`src/rtl/vram_arbiter.sv`:
```
// Sequencer for the single-port video SRAM. Scanout fetch has strict priority
// over MCU writes, which have priority over refreshing the cached MCU read-back byte.
module vram_arbiter #(
  parameter int ADDR_WIDTH         = 17,
  parameter int DATA_WIDTH         = 8,
  parameter int READ_WAIT_STATES   = 1,
  parameter int WRITE_PULSE_CYCLES = 2
) (
  input  logic                  clock,
  input  logic                  resetN,
  input  logic                  videoReadRequest,
  input  logic [ADDR_WIDTH-1:0] videoReadAddress,
  output logic [DATA_WIDTH-1:0] videoReadData,
  output logic                  videoReadValid,
  output logic                  videoOverrun,
  input  logic                  memoryWriteRequest,
  input  logic [ADDR_WIDTH-1:0] memoryWriteAddress,
  input  logic [DATA_WIDTH-1:0] memoryWriteData,
  output logic                  memoryWriteComplete,
  input  logic [ADDR_WIDTH-1:0] memoryReadAddress,
  output logic [DATA_WIDTH-1:0] memoryReadData,
  output logic [ADDR_WIDTH-1:0] sramAddress,
  output logic [DATA_WIDTH-1:0] sramDataOut,
  output logic                  sramDataOutEnable,
  input  logic [DATA_WIDTH-1:0] sramDataIn,
  output logic                  sramChipEnableN,
  output logic                  sramOutputEnableN,
  output logic                  sramWriteEnableN
);

  // Handshakes: videoReadRequest is a one-cycle fire-and-forget pulse answered by
  // one videoReadValid pulse; memoryWriteRequest is a level held (with stable
  // address/data) until the memoryWriteComplete pulse, then dropped by the requester.
  typedef enum logic [2:0] {
    IDLE   = 3'd0,
    VREAD  = 3'd1,
    WSETUP = 3'd2,
    WPULSE = 3'd3,
    WHOLD  = 3'd4,
    RREAD  = 3'd5
  } state_t;

  localparam logic [1:0] READ_LAST  = READ_WAIT_STATES[1:0];
  localparam logic [1:0] PULSE_LAST = 2'(WRITE_PULSE_CYCLES - 1);

  state_t                  state;
  state_t                  nextState;
  logic [1:0]              phaseCount;
  logic                    pendingValid;
  logic [ADDR_WIDTH-1:0]   pendingAddress;
  logic [ADDR_WIDTH-1:0]   operationAddress;
  logic [DATA_WIDTH-1:0]   writeDataReg;
  logic [ADDR_WIDTH-1:0]   cacheAddress;
  logic                    staleFlag;
  logic                    cooldown;
  logic                    readStale;
  logic                    startVideo;
  logic                    startWrite;
  logic                    startRead;

  assign readStale  = staleFlag || (memoryReadAddress != cacheAddress);
  assign startVideo = (state == IDLE) && (nextState == VREAD);
  assign startWrite = (state == IDLE) && (nextState == WSETUP);
  assign startRead  = (state == IDLE) && (nextState == RREAD);

  always_comb begin
    nextState = state;
    case (state)
      IDLE: begin
        if (pendingValid)                           nextState = VREAD;
        else if (memoryWriteRequest && !cooldown)   nextState = WSETUP;
        else if (readStale)                         nextState = RREAD;
      end
      VREAD, RREAD: if (phaseCount == READ_LAST)    nextState = IDLE;
      WSETUP:                                       nextState = WPULSE;
      WPULSE: if (phaseCount == PULSE_LAST)         nextState = WHOLD;
      WHOLD:                                        nextState = IDLE;
      default:                                      nextState = IDLE;
    endcase
  end

  always_ff @(posedge clock) begin
    if (!resetN) begin
      state            <= IDLE;
      phaseCount       <= '0;
      pendingValid     <= 1'b0;
      pendingAddress   <= '0;
      operationAddress <= '0;
      writeDataReg     <= '0;
      cacheAddress     <= '0;
      staleFlag        <= 1'b1;
      cooldown         <= 1'b0;
      videoReadData    <= '0;
      videoReadValid   <= 1'b0;
      videoOverrun     <= 1'b0;
      memoryReadData   <= '0;
    end else begin
      state          <= nextState;
      cooldown       <= (state == WHOLD);
      videoReadValid <= 1'b0;
      videoOverrun   <= videoReadRequest && pendingValid;

      if (state == IDLE || nextState != state) phaseCount <= '0;
      else                                      phaseCount <= phaseCount + 2'd1;

      if (videoReadRequest) pendingAddress <= videoReadAddress;
      // A request landing on the edge that launches the fetch is merged into it.
      if (startVideo) begin
        operationAddress <= videoReadRequest ? videoReadAddress : pendingAddress;
        pendingValid     <= 1'b0;
      end else if (videoReadRequest) begin
        pendingValid <= 1'b1;
      end

      if (startWrite) begin
        operationAddress <= memoryWriteAddress;
        writeDataReg     <= memoryWriteData;
      end

      if (startRead) begin
        operationAddress <= memoryReadAddress;
        cacheAddress     <= memoryReadAddress;
        staleFlag        <= 1'b0;
      end

      if (state == WHOLD && operationAddress == cacheAddress) staleFlag <= 1'b1;

      if (state == VREAD && phaseCount == READ_LAST) begin
        videoReadData  <= sramDataIn;
        videoReadValid <= 1'b1;
      end
      if (state == RREAD && phaseCount == READ_LAST) memoryReadData <= sramDataIn;
    end
  end

  assign sramAddress         = operationAddress;
  assign sramDataOut         = writeDataReg;
  assign sramDataOutEnable   = (state == WSETUP) || (state == WPULSE) || (state == WHOLD);
  assign sramChipEnableN     = (state == IDLE);
  assign sramOutputEnableN   = !((state == VREAD) || (state == RREAD));
  assign sramWriteEnableN    = (state != WPULSE);
  assign memoryWriteComplete = (state == WHOLD);

endmodule

```
`config.mk`:
```
export PLATFORM = ihp-sg13g2
export DESIGN_NAME = vram_arbiter
export DESIGN_NICKNAME = d
export VERILOG_FILES = /design/src/rtl/vram_arbiter.sv
export SDC_FILE = /design/constraint.sdc
export NUM_CORES = 1
export LEC_CHECK = 0
export BUFFER_PORTS_ARGS = -buffer_cell sg13g2_buf_2
export CAP_MARGIN = 0
export CORE_MARGIN = 20
export CORE_UTILIZATION = 30
export DETAILED_ROUTE_END_ITERATION = 7
export GPL_TIMING_DRIVEN = 0
export PLACE_DENSITY_LB_ADDON = 0.05
export RECOVER_POWER = 25
export SETUP_SLACK_MARGIN = 0.02
export SKIP_CTS_REPAIR_TIMING = 1
export SLEW_MARGIN = 5
export SYNTH_ARGS = -nofsm -noshare
export SYNTH_HDL_FRONTEND = slang
export SYNTH_SLANG_ARGS = --single-unit
```
`constraint.sdc`:
```
create_clock -name clock -period 1.2 [get_ports clock]
set_input_delay 0 -clock clock [delete_from_list [all_inputs] [get_ports clock]]
set_output_delay 0 -clock clock [all_outputs]
set_load 0.005 [all_outputs]
```
==> results.yml, run 1 <==
status:
  status: "finished with violations"
  violations: "hold timing, fanout limit, setup timing"
sta:
  hold_violations: 3
  drv_fanout: 1
  setup_viol: 45
  hold_ws_ns: -0.0888
  skew_ns: 0.0223
  grt_setup_unrepaired: "true"
  fin_crit_ns: 1.44
  period_share: 1.20
  setup_ws_ns: -0.244
  relSlewSlack: 0.891
  drv_slew: 0
  fmax_mhz: 693
  tightest_slew_ns: 0.274
global_route:
  gr-total-overflow: 0
  grtUsageTotal: 0.0674
  grt_pass1_vias: 4083
  grt_pass1_wl_mm: 30.1
  antenna_found_initial: 0
  grt_start_max_net_pins: 17
synthesis:
  synth.top_cell.area_share: 0.518
  synth_top_area_cell: "dfrbpq_1"
  synth_seq_area_share: 0.518
  syn_inst: 442
  synth_seq_cells: 85
  syn_avg_cell_area_um2: 18.2
  synth_area_um2: 8030
  netlist_top_cells_area: "dfrbpq_1 52%, mux2_1 9.5%, a21oi_1 8.1%"
  ys_types: 32
  ys_warn_count: 1
critical_path:
  slowest_delay_ns: 0.21
  crit_slowest_cell: "dfrbpq_1"
  r2r_end: "sramAddress[2]"
  cp.arrival_ns: 1.64
  crit_path_end_kind: "flip-flop"
  crit_end: "sramAddress[2]"
  cp_max_fo: 4
  cp-start-kind: "flip-flop"
  path_cells: "xnor2_1 > nand4_1 > nor3_2 > buf_2 > a21oi_2 > buf_8 > buf_1 > buf_2 > a21oi_1 > a21oi_2"
  reg2reg_slack_ns: -0.24
  setup.worst_path.start: "cacheAddress[14]"
  r2r_start: "cacheAddress[14]"
  cp.required_ns: 1.39
  critPathKind: "reg -> reg"
  ff2ff_path_depth: 10
clock_tree:
  cts-root-buf: "buf_8"
  clk_latency_ns: 0.31
  clock_path_buffers: 2
  cts_buffers: 17
  numClockSinks: 85
  path_clk_slew_ns: 0.03
  cts_max_level: 4
  cts_tree: "built"
placement:
  hpwl_mm: 16.9
  place.gp.congestion: 0.536
  placed_cell_area_um2: 9880
  io_buffers: 117
power_and_ir_drop:
  ir_drop_v: 0.0112
  p_leak_nw: 923
  power_per_cell_area_nw_per_um2: 729
finish:
  diodes: 0
  finalInstanceArea_um2: 12700
  nets: 847
  fillers: 1512
  syn2layout_area_growth_pct: 58.7
  final_layout_size_suffix_gt1_frac: 0.307
routing:
  vias: 3955
  wirelength_mm: 22.0
  drt-pass1-iter-count: 4
  wl_metal3_mm: 10.5
  dr_wl_metal4_um: 128
  ant_nets: 0
  via_per_inst: 5.04
  first_iter_violations: 139
  wl_metal2_mm: 11.4
  drc: 0
  routedWlPerCell_um: 28.0
die:
  fp.dieArea_um2: 41500
  die_x_um: 204
  io_pins: 119
  rows: 42
  dieHeight_um: 204
  tapCellCount: 0
  core_um2: 25900
  start_util: 0.310
flow_run:
  max_cap_viol_count: 0
worst_hold_path:
  worstHoldPathType: "in -> reg"
==> registers in the layout, indices dropped and copies added (netlist names) <==
name            flops
cacheAddress       17
pendingAddress     17
sramAddress        17
memoryReadData      8
sramDataOut         8
videoReadData       8
state               3
phaseCount          2
cooldown            1
pendingValid        1
staleFlag           1
videoOverrun        1
videoReadValid      1
==> layout by cell type (no fill, tap or decap), drive strengths merged <==
cell type and instances:
a21o 2, a21oi 73, a22oi 1, and2 28, and3 1, buf 218, dfrbpq 85, dlygate4sd3 59
inv 17, mux2 42, nand2 72, nand2b 19, nand3 2, nand3b 1, nand4 8, nor2 4
nor2b 1, nor3 5, nor4 4, o21ai 20, or2 2, or3 1, or4 1, tiehi 85
xnor2 30, xor2 4
==> critical path, delay by kind of cell (launching register included) <==
kind                   cells  cell delay (ns)
buffers and inverters      4             0.39
AND/OR/NAND/NOR            2             0.35
AO/OA/AOI/OAI              3             0.24
flip-flops                 1             0.21
XOR/XNOR                   1             0.14
==> layer usage <==
| metal | global-route usage | vias up | part of all wire |
|---|---|---|---|
| Metal1 | - | 2167 | - |
| Metal4 | 0 | 0 | 0.0058 |
| Metal5 | 0 | - | 0 |
| Metal2 | 0.152 | 1771 | 0.52 |
| Metal3 | 0.120 | 17 | 0.48 |
==> report_power, final <==
group | total (mW) | internal [mW] | switching, mW
combinational | 1.99 | 1.12 | 0.874
clock | 2.97 | 2.02 | 0.948
sequential | 4.33 | 4.18 | 0.143
==> cells in the mapped netlist, drive strengths merged <==
master  instances
a21o            2
a21oi          73
a22oi           1
and2           28
and3            1
buf            29
dfrbpq         85
inv             6
mux2           42
nand2          72
nand2b         19
nand3           2
nand3b          1
nand4           8
nor2            4
nor2b           1
nor3            5
nor4            4
o21ai          20
or2             2
or3             1
or4             1
tiehi           1
xnor2          30
xor2            4
==> logic make-up (layout without fill, tap and decap cells) <==
family,count (synthesis),count (layout),synth area share
multiplexers,42,42,0.0949
buffers and inverters,35,294,0.0533
other,1,85,0.000903
AO/OA/AOI/OAI,96,96,0.110
AND/OR/NAND/NOR,149,149,0.161
flip-flops,85,85,0.518
XOR/XNOR,34,34,0.0614
==> final cells by class <==
type                       instances  area (um^2)  area share
multi-input combinational        321         3760       0.295
buffer                            28          512      0.0401
timing repair buffer             232         2840       0.223
clock buffer                      17          749      0.0588
inverter                           6         34.5     0.00270
clock inverter                    11         59.9     0.00470
sequential                        85         4180       0.328
tie                               85          617      0.0484
==> stage by stage <==
stage / setup slack (ns) / std cells / TNS, ns / utilization / total power [mW]
3_3_place_gp: -0.282 / 643 / -9.35 / 0.375 / 5.67
6_report: -0.244 / 785 / -7.65 / 0.492 / 9.29
2_1_floorplan: 0.0393 / 526 / 0 / - / 5.14
4_1_cts: -0.790 / 695 / -27.37 / 0.413 / 8.73
5_1_grt: -0.291 / 785 / -11.24 / 0.492 / 9.65
3_5_place_dp: -0.791 / 667 / -26.98 / 0.381 / 5.73
==> worst min-delay path by stage <==
stage	startpoint	end	cells after the start
final	memoryReadAddress[16]	cacheAddress[16]	3
after CTS	memoryWriteData[3]	sramDataOut[3]	3
after detailed placement	memoryWriteData[3]	sramDataOut[3]	3
after floorplan	resetN	phaseCount[0]	2
after global placement	memoryWriteData[6]	sramDataOut[6]	3
after global routing	memoryReadAddress[16]	cacheAddress[16]	3
Note: power is estimated with default switching activity, not from simulation.
==> inputs of run 2 (changes only) <==
--- a/config.mk
+++ b/config.mk
@@ -11,6 +11,7 @@
 export CORE_UTILIZATION = 30
 export DETAILED_ROUTE_END_ITERATION = 7
 export GPL_TIMING_DRIVEN = 0
+export HOLD_SLACK_MARGIN = 0.06
 export PLACE_DENSITY_LB_ADDON = 0.05
 export RECOVER_POWER = 25
 export SETUP_SLACK_MARGIN = 0.02
==> constraint.sdc (replaced) <==
create_clock -name clock -period 1.2 [get_ports clock]
set_input_delay 0 -clock clock [delete_from_list [all_inputs] [get_ports clock]]
set_output_delay 0 -clock clock [all_outputs]
set_load 0.1 [all_outputs]
==> run 2 against run 1 <==
Effect of this change: the run ends with fanout limit, setup timing unresolved; total power is 8.7% higher; clock skew fell by 0.020 ns; via count grew 2.7%; clock power about the same; first-iteration DRC count shrank 11%; design area up 5.4%; count of clock-buffer cells in the layout did not move; non-clock buffer count up 26; critical endpoint is now sramAddress[9]; largest power group unchanged.
==> results.yml, run 2 (synthesized netlist as in run 1, its figures left out) <==
die:
  die_x_um: 204
  io_pins: 119
  tapCellCount: 0
  dieHeight_um: 204
  fp.dieArea_um2: 41500
  core_um2: 25900
  start_util: 0.310
  rows: 42
clock_tree:
  cts_buffers: 17
  path_clk_slew_ns: 0.03
  clk_latency_ns: 0.30
  cts_max_level: 4
  clock_path_buffers: 2
  cts_tree: "built"
  numClockSinks: 85
  cts-root-buf: "buf_8"
flow_run:
  max_cap_viol_count: 0
power_and_ir_drop:
  p_clk_frac: 0.294
  p_total_mw: 10.1
  p_leak_nw: 888
  sw_frac_of_total: 0.260
  power_switching_mw: 2.62
  ir_drop_v: 0.0290
  p_comb_frac: 0.279
  power_per_cell_area_nw_per_um2: 751
  p_int_mw: 7.47
  p_seq_frac: 0.428
sta:
  drv_slew: 0
  relSlewSlack: 0.823
  tightest_slew_ns: 0.444
  tns_ns: -6.58
  period_share: 1.17
  drv_fanout: 1
  skew_ns: 0.00265
  setup_viol: 51
  hold_ws_ns: 0.177
  grt_setup_unrepaired: "true"
  fmax_mhz: 710
  hold_violations: 0
  setup_ws_ns: -0.208
  fin_crit_ns: 1.41
routing:
  drt-pass1-iter-count: 4
  drc: 0
  wirelength_mm: 22.5
  first_iter_violations: 124
  routedWlPerCell_um: 27.7
  via_per_inst: 5.01
  vias: 4061
  ant_nets: 0
global_route:
  antenna_found_initial: 0
  gr-total-overflow: 0
  grt_pass1_wl_mm: 30.1
  grt_start_max_net_pins: 17
  grt_pass1_vias: 4103
  grtUsageTotal: 0.0677
critical_path:
  cp.required_ns: 1.38
  r2r_start: "cacheAddress[15]"
  crit_path_end_kind: "flip-flop"
  critPathKind: "reg -> reg"
  cp_max_fo: 6
  cp-start-kind: "flip-flop"
  cp.arrival_ns: 1.59
  reg2reg_slack_ns: -0.21
  setup.worst_path.start: "cacheAddress[15]"
status:
  status: "finished with violations"
  violations: "fanout limit, setup timing"
finish:
  syn2layout_area_growth_pct: 67.3
  final_cell_mix: "110 x buf_2, 85 x tiehi, 75 x dfrbpq_1"
  final_common_cell: "buf_2"
  diodes: 0
  final_layout_size_suffix_gt1_frac: 0.354
  nets: 873
placement:
  place.gp.congestion: 0.526
  hpwl_mm: 17.0
  io_buffers: 117
worst_hold_path:
  min_from: "videoReadRequest"
  worstHoldPathType: "in -> reg"
## run 2: cell count changes in the layout (fill, tap and decap cells not counted), moves of 3 or more
| cell | previous run | this run |
|---|---|---|
| nand2_1 | 46 | 22 |
| nand2_2 | 26 | 50 |
| a21oi_1 | 36 | 21 |
| a21oi_2 | 37 | 52 |
| dlygate4sd3_1 | 59 | 71 |
| buf_1 | 60 | 67 |
| buf_16 | 27 | 34 |
| buf_8 | 18 | 15 |
## run 2: worst paths after layout
kind,endpoint,depth (start not counted)
max,sramAddress[9],10
max reg2reg,sramAddress[9],10
min,sramAddress[0],5
min reg2reg,videoReadData[5],2
## run 2: critical path, cell delays in order, from the launching register on
cell,delay (ns)
dfrbpq_2,0.20
xnor2_1,0.13
nand4_1,0.15
nor3_2,0.18
buf_2,0.13
a21oi_2,0.07
buf_8,0.10
buf_16,0.08
buf_1,0.09
a21oi_2,0.08
a21oi_2,0.06
## run 2: power by group through the flow
stage	Combinational, mW	Sequential [mW]	Clock (mW)
6_report	2.81	4.32	2.96
3_3_place_gp	2.11	4.34	0
3_5_place_dp	2.16	4.35	0
2_1_floorplan	1.06	4.84	0
5_1_grt	2.99	4.34	3.14
4_1_cts	2.16	4.32	3.04
## run 2: cell type report
type	count	area (um^2)
multi-input combinational	321	3910
timing repair buffer	257	3210
buffer	29	671
tie	85	617
clock buffer	17	749
fill	1516	12500
clock inverter	11	59.9
inverter	6	43.5
sequential	85	4180
## run 2: metal layers
layer / global-route usage / part of all wire / up-vias / routed length, um
Metal5: 0 / 0 / - / 0
Metal2: 0.150 / 0.54 / 1828 / 12100
Metal4: 0 / 0.0016 / 0 / 35
Metal3: 0.123 / 0.46 / 18 / 10300
Metal1: - / - / 2215 / -
## run 2: through the flow
| stage | setup slack, ns | cell area, um^2 | util | instances |
|---|---|---|---|---|
| 5_1_grt | -0.309 | 13400 | 0.519 | 811 |
| 6_report | -0.208 | 13400 | 0.519 | 811 |
| 3_3_place_gp | -0.307 | 10100 | 0.388 | 643 |
| 4_1_cts | -0.916 | 11000 | 0.426 | 695 |
| 2_1_floorplan | -0.0656 | 9000 | - | 526 |
| 3_5_place_dp | -0.906 | 10200 | 0.395 | 667 |
